$ cat src/rtl/dcmi_rr_gate.sv
// dcmi_rr_gate: round-robin DCMI gateway with burst limit, sync gap and pixel-clock divider
// Ports:
//   CLK, nRST        global clock, asynchronous active-low reset
//   MDATA -> DATA    data from the granted transmitter, passed straight through
//   DCLK, DCLKEN     divided pixel clock and its one-CLK beat strobe
//   DREQ -> DACK     per-transmitter request / acknowledge (one-hot grant & DREQ)
//   DSYNC            frame sync, high while the granted transmitter is acknowledged
//   GIDX, BUSY       index of current/last grant, high while a grant is held
module dcmi_rr_gate #(
    parameter int M = 4,
    parameter int DW = 8,
    parameter int DIV_BITS = 1,
    parameter int MAX_BURST = 0,
    parameter int GAP = 1,
    localparam int GW = M > 1 ? $clog2(M) : 1
) (
    input  logic          CLK,
    input  logic          nRST,
    output logic [DW-1:0] DATA,
    output logic          DSYNC,
    output logic          DCLK,
    input  logic [DW-1:0] MDATA,
    output logic          DCLKEN,
    input  logic [M-1:0]  DREQ,
    output logic [M-1:0]  DACK,
    output logic [GW-1:0] GIDX,
    output logic          BUSY
);
    localparam int CW = MAX_BURST > 0 ? $clog2(MAX_BURST + 1) : 1;
    localparam int NW = GAP > 0 ? $clog2(GAP + 1) : 1;
    typedef enum logic [1:0] {S_IDLE, S_GRANT, S_GAP} state_t;
    state_t              state_q;
    logic [DIV_BITS-1:0] div_q;
    logic [M-1:0]        grant_q;
    logic [GW-1:0]       gidx_q, ptr_q, pick_d, idx_d, nxt_ptr;
    logic [CW-1:0]       cnt_q;
    logic [NW-1:0]       gcnt_q;
    logic                busy_q, found_d, burst_end, gap_end;
    // first requester at or after ptr, wrapping modulo M
    always_comb begin
        found_d = 1'b0;
        pick_d = '0;
        idx_d = '0;
        for (int k = 0; k < M; k++) begin
            idx_d = GW'((int'(ptr_q) + k) % M);
            if (!found_d && DREQ[idx_d]) begin
                found_d = 1'b1;
                pick_d = idx_d;
            end
        end
    end
    assign nxt_ptr   = GW'((int'(gidx_q) + 1) % M);
    assign burst_end = (MAX_BURST != 0) && (int'(cnt_q) + 1 == MAX_BURST);
    assign gap_end   = int'(gcnt_q) + 1 == GAP;
    always_ff @(posedge CLK or negedge nRST) begin
        if (!nRST) begin
            div_q   <= '0;
            state_q <= S_IDLE;
            grant_q <= '0;
            gidx_q  <= '0;
            ptr_q   <= '0;
            cnt_q   <= '0;
            gcnt_q  <= '0;
            busy_q  <= 1'b0;
        end else begin
            div_q <= div_q + 1'b1;
            if (DCLKEN) begin
                case (state_q)
                    S_IDLE: if (found_d) begin
                        grant_q <= M'(1) << pick_d;
                        gidx_q  <= pick_d;
                        cnt_q   <= '0;
                        busy_q  <= 1'b1;
                        state_q <= S_GRANT;
                    end
                    // the last beat of a limited burst is still transferred on the release edge
                    S_GRANT: if (!DREQ[gidx_q] || burst_end) begin
                        grant_q <= '0;
                        ptr_q   <= nxt_ptr;
                        gcnt_q  <= '0;
                        busy_q  <= 1'b0;
                        state_q <= GAP > 0 ? S_GAP : S_IDLE;
                    end else begin
                        cnt_q <= cnt_q + 1'b1;
                    end
                    S_GAP: begin
                        gcnt_q <= gcnt_q + 1'b1;
                        if (gap_end) state_q <= S_IDLE;
                    end
                    default: state_q <= S_IDLE;
                endcase
            end
        end
    end
    assign DATA   = MDATA;
    assign DCLKEN = &div_q;
    assign DCLK   = div_q[DIV_BITS-1];
    // a dropped request removes DACK/DSYNC without waiting for a beat edge
    assign DACK   = grant_q & DREQ;
    assign DSYNC  = |DACK;
    assign GIDX   = gidx_q;
    assign BUSY   = busy_q;
endmodule

$ cat config.mk
export PLATFORM = asap7
export DESIGN_NAME = dcmi_rr_gate
export DESIGN_NICKNAME = d
export VERILOG_FILES = /design/src/rtl/dcmi_rr_gate.sv
export SDC_FILE = /design/constraint.sdc
export NUM_CORES = 1
export LEC_CHECK = 0
export ABC_AREA = 1
export BUFFER_PORTS_ARGS = -buffer_cell BUFx3_ASAP7_75t_R
export CELL_PAD_IN_SITES_DETAIL_PLACEMENT = 0
export CELL_PAD_IN_SITES_GLOBAL_PLACEMENT = 2
export CORE_MARGIN = 1
export CORE_UTILIZATION = 31
export CORNER = BC
export DETAILED_ROUTE_END_ITERATION = 10
export PLACE_DENSITY = 0.87
export SYNTH_ARGS = -nofsm -noshare
export SYNTH_HDL_FRONTEND = slang
export SYNTH_SLANG_ARGS = --single-unit
$ cat constraint.sdc
# times in ps, capacitances in fF
create_clock -name CLK -period 170 [get_ports CLK]
set_input_delay 8.5 -clock CLK [delete_from_list [all_inputs] [get_ports CLK]]
set_output_delay 8.5 -clock CLK [all_outputs]
set_load 3 [all_outputs]
Word level (Yosys, flattened, before mapping) --
Cells that the tools add are included.
Word-level totals: output and inout port bits 18, input bits 14, register bits 13, word-level logic and storage cells 72
Cells by class: equal/unequal tests 6, $add $sub $neg 7, bitwise gates (word level) 2, reduce and logical (&&, ||, !) cells 15, shift operators 1, mux-type cells 29, $lt $le $gt $ge 5
Operators with widths (number):
- 2-bit by 3-bit < comparator with 1-bit output (second input constant) | 5
- 2-bit 2-to-1 mux | 7
- 1-bit 2-to-1 mux | 11
- 1-bit binary-select mux with 2-bit select | 5
- 3-bit AND reduction | 3
- 4-bit 2-to-1 mux | 2
- 4-bit one-hot mux with 2 select lines | 1
- 4-bit AND reduction | 2
- 2-bit inequality test (second input constant) | 3
- 2-bit one-hot mux with 3 select lines | 1
- 2-bit by 1-bit adder with 2-bit output (second input constant) | 2
- 2-bit adder (second input constant) | 2
- 4-bit AND | 1
- 2-bit by 1-bit == test with 1-bit output (second input constant) | 2
- 1-bit one-hot mux with 2 select lines | 2
- 2-bit nonzero test | 2
- 4-bit OR reduction | 1
- 1-bit by 2-bit left shift with 4-bit output (first input constant) | 1
- 1-bit logical AND | 3
- 1-bit logical NOT | 3
- 1-bit adder (second input constant) | 2
- 1-bit by 1-bit adder with 2-bit output (second input constant) | 1
- 2-bit == test (second input constant) | 1
- 2-bit logical NOT | 1
- 1-bit NOT | 1

Depth between registers and ports, before layout --
Gate-level depths: netlist of the first run.
depth in word-level cells 15, depth in mapped cells 11, gate-level depth less buffers 10

Least setup slack after synthesis of the first run --
OpenSTA, ideal clock, no wires.
kind register to register, start point register ptr_q[0], end point register grant_q[0], period minus slack after synthesis 196.9 ps, library setup time 15.1 ps, required time 154.9 ps, stages on the path, launching flop included 12, data arrival time 181.7 ps, path slack -26.9 ps, buffers on the path 2, path through DFFASRHQNx1 BUFx6f BUFx12f NAND2x1 OAI21x1 NAND2x1 NAND2x1 NOR2x1 NAND2x1 OAI21x1 NAND2x1 OAI21x1
Between the ends: longest elaborated chain between the ends 15, elaborated cells on any way between the ends 30, those cells by class 3 x add/sub; 1 x eq/ne; 1 x shift; 18 x mux; 7 x reduce/logical
RTL lines:
- from (decl) | line 35 | logic [GW-1:0] gidx_q, ptr_q, pick_d, idx_d, nxt_ptr;
- from (signal assigned) | line 79 | ptr_q <= nxt_ptr;
- branches (longest 15 deep; another with 2-bit by 1-bit adder with 2-bit output)
- to (signal assigned) | line 70 | grant_q <= M'(1) << pick_d;
- to (decl) | line 34 | logic [M-1:0] grant_q;
Parallel ways; which one is timed is not known. The select of a mux whose other input is x is not followed. A chain may end at the register's enable or synchronous reset.

Final worst setup path of the first run --
Same ends and word-level chain as after synthesis.

==> results of run 1 <==
## synth_stat cells
cell type,number
NAND2x2,3
NAND3x2,1
AND3x1,1
DFFASRHQNx1,13
OR4x1,2
AO32x1,1
INVx2,1
BUFx12f,1
AOI21x1,5
INVx6,1
AND4x1,1
TIEHIx1,1
NOR2x1,23
XOR2x2,2
OAI21x1,23
NOR2x2,5
XNOR2x1,1
AO21x1,7
BUFx6f,2
INVx1,18
NAND2x1,29
AND2x2,1
BUFx2,11
## cell type report
type                       count  area share (%)
timing repair buffer          58            21.4
clock buffer                   4            1.77
inverter                      20            4.04
multi-input combinational    105            44.9
tap                           56            6.38
sequential                    13            19.2
tie                           13            2.22
## worst min path at each step
stage | startpoint | to | slack [ps] | cells after the start
floorplan | nRST | BUSY | -8 | 0
CTS | nRST | BUSY | 0.5 | 3
global route | nRST | state_q[0] | 11 | 4
global placement | nRST | BUSY | 13 | 1
finish | nRST | grant_q[2] | 12 | 4
detailed placement | nRST | BUSY | 13 | 1
## repair_timing
item / 4_1_cts / 5_1_grt
pin swaps: 11 / 7
endpoints found under the setup margin: 9 / 9
hold endpoints to repair: 13 / 7
hold buffers: 2 / 1
resized for setup: 1 / 1
setup buffers: 7 / 0
gates cloned: 1 / 0
## metrics by stage
step | hold slack [ps] | area, µm² | worst slack [ps]
2_1_floorplan | -8.40 | 19.4 | -25.6
3_3_place_gp | 12.8 | 24.2 | -32.4
3_5_place_dp | 12.9 | 24.2 | -33.9
4_1_cts | 0.451 | 25.5 | -35.7
5_1_grt | 11.1 | 25.6 | -42.8
6_report | 11.6 | 25.6 | -35.5
## metal layers
layer  vias to the layer above  part of all wire [%]
M1                         573                     -
M2                         780                    41
M3                          46                    49
M4                          27                   6.7
M5                           2                   3.2
M6                           0                     0
M7                           -                     0
## worst register-to-register path, delay by kind of cell (launching register included)
kind                   cells  stage delay, ps
and+or+nand+nor            4              63
buffers and inverters      3              55
DFF                        1              48
AOI/OAI and AO/OA          2              28
## power breakdown
group / total (mW) / internal (mW) / switching (mW)
combinational: 1.28 / 0.574 / 0.704
clock: 0.104 / 0.0633 / 0.0409
sequential: 0.210 / 0.175 / 0.0356
total: 1.59 / 0.812 / 0.780
## cells by family after synthesis
group                  count (synthesis)
other                                  1
AND/OR/NAND/NOR                       66
flip-flops                            13
AO/OA/AOI/OAI                         36
XOR/XNOR                               3
buffers and inverters                 34
## flip-flops by register name (all words and copies together) (netlist names)
| signal | cells |
|---|---|
| GIDX | 2 |
| grant_q | 4 |
| gcnt_q | 1 |
| DCLK | 1 |
| ptr_q | 2 |
| state_q | 2 |
| BUSY | 1 |
==> summary.md, run 1 <==
| Metric | Value |
|---|---|
| Crit. path cell count | `9` |
| Register Area | `approximately 5 µm²` |
| Main combinational cell family by area after synthesis | `simple AND/OR/NAND/NOR gates` |
| WP data arrival | `225 ps` |
| Peak supply drop | `just under 10000 µV` |
| WL M2 | `about 150 µm` |
| RSZ-0062 raised after global routing | `yes` |
| Total placed cells including tap cells | `around 260` |
| CTS clk-pin slew, worst paths | `between 15 and 20 ps` |
| Post-route setup TNS | `-288 ps` |
| Initial drt markers | `5` |
| N_diodes | `0` |
| Most common cell on crit path | `BUFx6f` |
| GR Overflow Total | `0` |
| Post-synthesis compound-gate area fraction | `21.9%` |
| Final period util | `121%` |
| Row Count | `28` |
| Die Ht | `around 9.7 µm` |
| Xor/xnor share of the synthesized area | `2.71%` |
| CTS tree | `done` |
| Status | `complete, but fails checks` |
| Die ar. | `~94 µm²` |
| Cell Area, Synth | `between 15 and 20 µm²` |
| Initial core utilization | `a little under a third` |
| Vias per cell | `5.31` |
| Antenna Nets Post-Route | `0` |
| Synthesis-to-finish area growth | `40.1%` |
| Avg WL per Cell | `1.39 µm` |
| Reg2Reg Depth | `9` |
| I/O Pins | `32` |
| Number of distinct library cells after synthesis | `23` |
| Least-Margin Pin Slew | `roughly 50 ps` |
| Overall power | `between 1.5 and 2 mW` |
| Worst path cell trace | `BUFx6f, BUFx6f, OAI21x1, NOR2x2, NAND2x2, AND3x1, BUFx6f, NAND2x1, OAI21x1` |
| CP endpoint kind | `flop` |
| Final Hold Violating Endpoints | `0` |
| Vias | `1428` |
| Critical path class | `flop to flop` |
| CTS H-Tree Depth | `1` |
| Simple logic cell fraction of the synthesized area | `around 36%` |
| Final setup margin | `-35.5 ps` |
| TritonCTS Buffers | `3` |
| M3 track demand over resource | `a little over a tenth` |
| Total track usage | `roughly 5.5%` |
| M4 routed WL | `25 µm` |
| Total routed wirelength | `375 µm` |
| Vias in the first global route | `1386` |
| Final-stage net count | `approximately 230` |
| Register bit total from synthesis | `13` |
| Crit path capture | `grant_q[0]` |
| Critical R2R Launch | `ptr_q[0]` |
| Area of the multi-input gates | `between 10 and 15 µm²` |
| GRT busiest layer | `M2` |
| Slew HR | `between 80% and 90%` |
| Power Density | `about 62000 nW/µm²` |
| CP Data Required Time | `approximately 190 ps` |
| Root buf cell | `BUFx2` |
| First-pass GRT wire length | `639 µm` |
| Synth area leader | `DFFASRHQNx1` |
| Final setup fails | `9` |
| CP top delay family | `simple AND/OR/NAND/NOR gates` |
| Setup Skew | `~2.4 ps` |
| Yosys top cell area share | `roughly 27%` |
| Syn avg cell area | `about 0.12 µm²` |
| Finished Core Util | `around 44%` |
| Core area | `roughly 58 µm²` |
| Commonest non-fill, non-tap cell in the layout | `BUFx3` |
| DRC viols | `0` |
| Slew Viols, Final | `0` |
| M4 GRT Util | `under 10%` |
| Seq/Total Area, Yosys | `a little over a quarter` |
| Maximum root-to-sink buffer count | `2` |
| CP max FO | `6` |
| M3 routed WL | `184 µm` |
| Die width | `about 9.7 µm` |
| F_max | `approximately 5000 MHz` |
| Worst setup startpoint | `ptr_q[0]` |
| Syn Inst Count | `153` |
| M2 Use GR | `between 10% and 20%` |
| Worst path bufs/invs | `3` |
| Highest-delay cell along the critical path | `DFFASRHQNx1` |
| Worst-skew pair later-pin latency | `roughly 31 ps` |
| Pleak | `15.2 nW` |
| Largest net degree at the start of global routing | `14` |
| R2R Setup Slk | `-35 ps` |
| Final non-filler cell total | `~270` |
| DRT Pass-1 Iters | `3` |
| Hold WC Path Type | `input port to async pin` |
| Number of port buffers | `15` |
| Adder-cell share of the synthesized area | `0%` |
| Startpoint Class | `flop` |
| Failing checks | `setup timing` |
| Gp weighted congestion | `between 0.4 and 0.5` |
| Reg2reg end | `grant_q[0]` |
| Slowest Stage Delay on Critical Path | `roughly 48 ps` |
| Max cap viols | `0` |
| Ranking of synthesized cells by area | `DFFASRHQNx1 27%, OAI21x1 15%, NAND2x1 14%, NOR2x1 11%, BUFx2 4.4%` |
| FILL cells | `about 300` |
| Share of post-route cells with drive strength above 1 | `around two fifths` |
| Most frequent cells in the layout | `46 x BUFx3, 23 x NAND2x1, 23 x OAI21x1` |
| Synth warn | `1` |
| Hpwl dp | `310 µm` |
| Tmin final | `205 ps` |
| CTS sink count | `13` |
Note: power is estimated with default switching activity, not from simulation.
==> run 2: changes to the inputs <==
==> config.mk (replaced) <==
export PLATFORM = asap7
export DESIGN_NAME = dcmi_rr_gate
export DESIGN_NICKNAME = d
export VERILOG_FILES = /design/src/rtl/dcmi_rr_gate.sv
export SDC_FILE = /design/constraint.sdc
export NUM_CORES = 1
export LEC_CHECK = 0
export ABC_AREA = 0
export BUFFER_PORTS_ARGS = -buffer_cell BUFx3_ASAP7_75t_R
export CELL_PAD_IN_SITES_DETAIL_PLACEMENT = 0
export CELL_PAD_IN_SITES_GLOBAL_PLACEMENT = 2
export CORE_MARGIN = 1
export CORE_UTILIZATION = 29
export CORNER = BC
export DETAILED_ROUTE_END_ITERATION = 10
export PLACE_DENSITY = 0.86
export SYNTH_ARGS = -nofsm -noshare
export SYNTH_HDL_FRONTEND = slang
export SYNTH_SLANG_ARGS = --single-unit
==> summary.md, run 2 <==
| Metric | Value |
|---|---|
| CP endpoint kind | `flop` |
| Startpoint Class | `flop` |
| First-pass GRT wire length | `397 µm` |
| CTS H-Tree Depth | `1` |
| Worst hold slack | `about 0.47 ps` |
| Setup Skew | `2.22 ps` |
| Power Density | `49700 nW/µm²` |
| Syn Inst Count | `between 90 and 100` |
| CTS sink count | `13` |
| Slew HR | `between 80% and 90%` |
| CP max FO | `7` |
| R2R Setup Slk | `approximately 3.6 ps` |
| Register bit total from synthesis | `13` |
| CP Data Required Time | `around 190 ps` |
| GR Overflow Total | `0` |
| Final-stage net count | `140` |
| Overall power | `approximately 0.81 mW` |
| Final instance area | `16.3 µm²` |
| Synth area leader | `DFFASRHQNx1` |
| Number of port buffers | `15` |
| Share of post-route cells with drive strength above 1 | `42.4%` |
| Tmin final | `approximately 170 ps` |
| FILL cells | `roughly 240` |
| Ranking of synthesized cells by area | `DFFASRHQNx1 38%, NAND2x1 8.1%, BUFx2 6.2%, OA21x2 5.5%, OAI22x1 4.5%` |
| Core area | `about 43 µm²` |
| Number of distinct library cells after synthesis | `26` |
| DRT Pass-1 Iters | `2` |
| F_max | `between 6000 and 7000 MHz` |
| Row Count | `24` |
| Peak supply drop | `6550 µV` |
| Initial core utilization | `between 30% and 40%` |
| CTS tree | `done` |
| Final period util | `between 90% and 100%` |
| DP Worst Slack | `-0.182 ps` |
| Yosys top cell area share | `roughly two fifths` |
| Vias | `947` |
| Antenna Nets Post-Route | `0` |
| DP Area | `around 16 µm²` |
| I/O Pins | `32` |
| Final Hold Violating Endpoints | `0` |
| CTS clk-pin slew, worst paths | `approximately 18 ps` |
| Total placed cells including tap cells | `165` |
| Vias in the first global route | `a little under 900` |
| Cell Area, Synth | `between 10 and 15 µm²` |
| TritonCTS Buffers | `3` |
| Syn avg cell area | `about 0.13 µm²` |
| Final setup margin | `between 3 and 4 ps` |
| Seq/Total Area, Yosys | `a little under two fifths` |
| Slew Viols, Final | `0` |
| Least-Margin Pin Slew | `between 50 and 60 ps` |
| DRC viols | `0` |
| Biggest register | `grant_q` |
| RSZ-0062 raised after global routing | `yes` |
| Maximum root-to-sink buffer count | `2` |
| Clk network pwr share | `around 8.5%` |
| Synthesis-to-finish area growth | `25.8%` |
| Root buf cell | `BUFx2` |
| Switching share of power | `between 40% and 50%` |
| Final setup fails | `0` |
| Die ar. | `~75 µm²` |
| Max cap viols | `0` |
| Total routed wirelength | `between 200 and 250 µm` |
| P_sw | `between 0.3 and 0.4 mW` |
| Post-synth top flop | `DFFASRHQNx1` |
| Critical path class | `flop to flop` |
| Ys async rst share | `between 90% and 100%` |
| Gp weighted congestion | `between 0.4 and 0.5` |
| Commonest non-fill, non-tap cell in the layout | `BUFx3` |
| WP data arrival | `183 ps` |
| Hpwl dp | `around 190 µm` |
| Synth warn | `1` |
| N_diodes | `0` |
| Final non-filler cell total | `roughly 170` |
| Synth cell count leaders | `13 x DFFASRHQNx1, 12 x NAND2x1, 11 x BUFx2` |
| Part of the power in combinational logic | `a little under two thirds` |
| Pleak | `roughly 8 nW` |
| Die width | `just under 9 µm` |
| Sequential share of power | `27.8%` |
| Total track usage | `between 4 and 5%` |
| Cell Int Power | `between 0.4 and 0.5 mW` |
| Vias per cell | `~5.5` |
| Status | `completed` |
| Avg WL per Cell | `about 1.3 µm` |
| Die Ht | `~8.7 µm` |
| Hold WC Path Type | `input port to async pin` |
| Largest net degree at the start of global routing | `14` |
| Worst-skew pair later-pin latency | `31 ps` |
| Initial drt markers | `24` |
| Most frequent cell after synthesis | `DFFASRHQNx1` |
| Most frequent cells in the layout | `23 x BUFx3, 13 x DFFASRHQNx1, 13 x TIEHIx1` |
| Max reg flops | `4` |
## run 2: final timing paths
path,from,endpoint,cells past startpoint
worst max-delay path,GIDX[0],grant_q[3],5
worst min-delay path,nRST,DCLK,3
worst max register to register,GIDX[0],grant_q[3],5
worst min register to register,grant_q[3],grant_q[3],1
max in group asynchronous,nRST,grant_q[3],3
min in group CLK,MDATA[0],DATA[0],0
## run 2: critical path, stage by stage (launching register included)
cell and delay (ps):
DFFASRHQNx1 56, AND2x2 22, AOI21x1 8, OA221x2 34
BUFx4f 21, OAI22x1 10
## run 2: cell type report
| class | count | area (µm²) | share of cell area, % |
|---|---|---|---|
| Tie cell | 13 | 0.569 | 3.50 |
| Sequential cell | 13 | 4.93 | 30.3 |
| Tap cell | 48 | 1.40 | 8.61 |
| Timing Repair Buffer | 26 | 2.27 | 14.0 |
| Clock buffer | 4 | 0.292 | 1.79 |
| Multi-Input combinational cell | 59 | 6.31 | 38.8 |
| Inverter | 10 | 0.481 | 2.96 |
## run 2: stage by stage
stage,util (%),TNS (ps)
floorplan,-,-6.45
global placement,36.2,0
global route,37.8,-1.83
finish,37.8,0
CTS,37.5,0
detailed placement,36.2,-0.182
## run 2: timing repair
item,in CTS,in global routing
resized for setup,0,2
setup buffers,1,1
hold endpoints to repair,13,0
hold buffers,2,0
pin swaps,0,3
setup endpoints to repair,6,8
## run 2: power groups by stage
stage               registers (mW)  clock network [mW]  logic, mW
CTS                          0.224              0.0704      0.505
floorplan                    0.202                   0      0.450
detailed placement           0.228                   0      0.495
finish                       0.225              0.0689      0.514
global placement             0.227                   0      0.493
global route                 0.228              0.0733      0.538
## run 2: metal layers
metal / share of wire, % / routed length [µm] / up-vias / global-route usage, %
M3: 47 / 110 / 41 / 7.26
M1: - / - / 361 / -
M4: 7.7 / 18 / 21 / 1.35
M6: 0 / 0 / 0 / 0
M7: 0 / 0 / - / 0
M5: 3.9 / 9 / 0 / 1.87
M2: 41 / 95 / 524 / 9.39
## run 2: cells by family (layout without fill, tap and decap cells)
logic type	Yosys count	in the layout	share of synthesized area (%)
buf+inv	24	40	12.6
compound gates	30	30	27.8
flops	13	13	38.1
other cells	1	13	0.339
simple gates	28	28	19.9
xor+xnor	1	1	1.24
==> run 3: changes to the inputs <==
--- a/config.mk
+++ b/config.mk
@@ -14,6 +14,8 @@
 export CORNER = BC
 export DETAILED_ROUTE_END_ITERATION = 10
 export PLACE_DENSITY = 0.86
+export REMOVE_ABC_BUFFERS = 1
+export SETUP_SLACK_MARGIN = 5.0
 export SYNTH_ARGS = -nofsm -noshare
 export SYNTH_HDL_FRONTEND = slang
 export SYNTH_SLANG_ARGS = --single-unit
==> summary.md, run 3 (same netlist as run 2, synthesis figures left out) <==
| Metric | Value |
|---|---|
| Status | `complete, but fails checks` |
| Failing checks | `setup timing` |
| I/O Pins | `32` |
| Peak supply drop | `between 7000 and 8000 µV` |
| Antenna Nets Post-Route | `0` |
| CP endpoint kind | `flop` |
| Core area | `about 43 µm²` |
| Largest net degree at the start of global routing | `14` |
| Initial core utilization | `30.0%` |
| CTS H-Tree Depth | `1` |
| Final Hold Violating Endpoints | `0` |
| CP max FO | `6` |
| Vias in the first global route | `905` |
| Final period util | `101%` |
| Root buf cell | `BUFx2` |
| Power Density | `50600 nW/µm²` |
| Initial drt markers | `11` |
| WP data arrival | `198 ps` |
| TritonCTS Buffers | `3` |
| Vias per cell | `5.37` |
| Die Ht | `about 8.7 µm` |
| Worst path cell trace | `NAND2x1, OA21x2, OA221x2, AND2x4, AO221x2` |
| Worst-skew pair later-pin latency | `31 ps` |
| CTS clk-pin slew, worst paths | `~19 ps` |
| First-pass GRT wire length | `424 µm` |
| Slew Viols, Final | `0` |
| Total track usage | `between 4 and 5%` |
| Setup Skew | `around 2.5 ps` |
| Total routed wirelength | `approximately 260 µm` |
| Tmin final | `approximately 170 ps` |
| Number of port buffers | `15` |
| CP Data Required Time | `a little under 200 ps` |
| F_max | `about 5800 MHz` |
| Worst path bufs/invs | `0` |
| Row Count | `24` |
| Hold WC Path Type | `input port to async pin` |
| Slowest Stage Delay on Critical Path | `59 ps` |
| Max cap viols | `0` |
| M4 routed WL | `18 µm` |
| Share of post-route cells with drive strength above 1 | `a little over two fifths` |
| N_diodes | `0` |
| GR Overflow Total | `0` |
| CP top delay family | `compound AO/OA/AOI/OAI gates` |
| Final setup fails | `2` |
| DRT Pass-1 Iters | `3` |
| Final setup margin | `-1.40 ps` |
| Slew HR | `a little over four fifths` |
| WL M2 | `approximately 110 µm` |
| Startpoint Class | `flop` |
| Commonest non-fill, non-tap cell in the layout | `BUFx3` |
| RSZ-0062 raised after global routing | `yes` |
| Avg WL per Cell | `around 1.5 µm` |
| Vias | `950` |
| M3 routed WL | `around 120 µm` |
| Highest-delay cell along the critical path | `DFFASRHQNx1` |
| Critical path class | `flop to flop` |
| Die ar. | `75.2 µm²` |
| Synthesis-to-finish area growth | `28.7%` |
| Die width | `8.67 µm` |
| Hpwl dp | `around 210 µm` |
| Most frequent cells in the layout | `27 x BUFx3, 13 x DFFASRHQNx1, 13 x TIEHIx1` |
| DRC viols | `0` |
| Final instance area | `~17 µm²` |
| DP Area | `~16 µm²` |
| Max reg flops | `4` |
| CTS tree | `done` |
| Least-Margin Pin Slew | `53.3 ps` |
| DP Worst Slack | `between 1 and 1.5 ps` |
| CTS sink count | `13` |
| Gp weighted congestion | `0.478` |
| Pleak | `8.51 nW` |
| Biggest register | `grant_q` |
| Final-stage net count | `144` |
| Maximum root-to-sink buffer count | `2` |
-- run 3: what timing repair did --
item,CTS,global route
setup endpoints to repair,7,12
pin swaps,2,1
resized for setup,1,0
hold buffers,2,0
setup buffers,3,0
endpoints found under the hold margin,13,0
-- run 3: stage by stage --
stage | power (mW) | utilization, % | TNS (ps) | hold WS, ps | std cells
floorplan | 0.600 | - | -140 | -8.40 | 95
global placement | 0.734 | 36.8 | 0 | 12.7 | 168
detailed placement | 0.740 | 36.8 | 0 | 12.7 | 168
CTS | 0.844 | 38.6 | -0.837 | 1.09 | 177
global route | 0.873 | 38.6 | -27.4 | 1.11 | 177
finish | 0.841 | 38.6 | -1.55 | 0.704 | 177
-- run 3: worst register-to-register path, stage by stage (launching register included) --
cell and delay, ps:
DFFASRHQNx1 59, NAND2x1 12, OA21x2 15, OA221x2 36, AND2x4 21, AO221x2 25
-- run 3: area by class of cell --
| type | instances | area [µm²] |
|---|---|---|
| fillers | 230 | 26.4 |
| tie cells | 13 | 0.569 |
| flip-flops and latches | 13 | 4.93 |
| clock buffers | 4 | 0.292 |
| well taps | 48 | 1.40 |
| inverters | 10 | 0.467 |
| multi-input cells | 59 | 6.31 |
| repair buffers | 30 | 2.65 |
-- run 3: final timing paths --
path	startpoint	to	slack, ps	cells after the start
max reg2reg	GIDX[0]	state_q[0]	-1	5
min	nRST	gcnt_q	0.7	3
min in group CLK	MDATA[0]	DATA[0]	17	0
max	GIDX[0]	state_q[0]	-1	5
min reg2reg	grant_q[3]	grant_q[3]	39	1
max in group asynchronous	nRST	grant_q[2]	157	3
-- run 3: where the power goes --
group | switching, mW | internal (mW)
clock network | 0.0401 | 0.0313
logic | 0.259 | 0.283
registers | 0.0544 | 0.173
total | 0.353 | 0.487
-- run 3: routing by layer --
layer / track usage (%) / share of wire [%] / vias to the layer above
M5: 1.47 / 4.2 / 8
M1: - / - / 369
M7: 0 / 0 / -
M2: 9.82 / 41 / 513
M6: 0.874 / 1.2 / 0
M4: 1.30 / 6.9 / 21
M3: 8.63 / 47 / 39
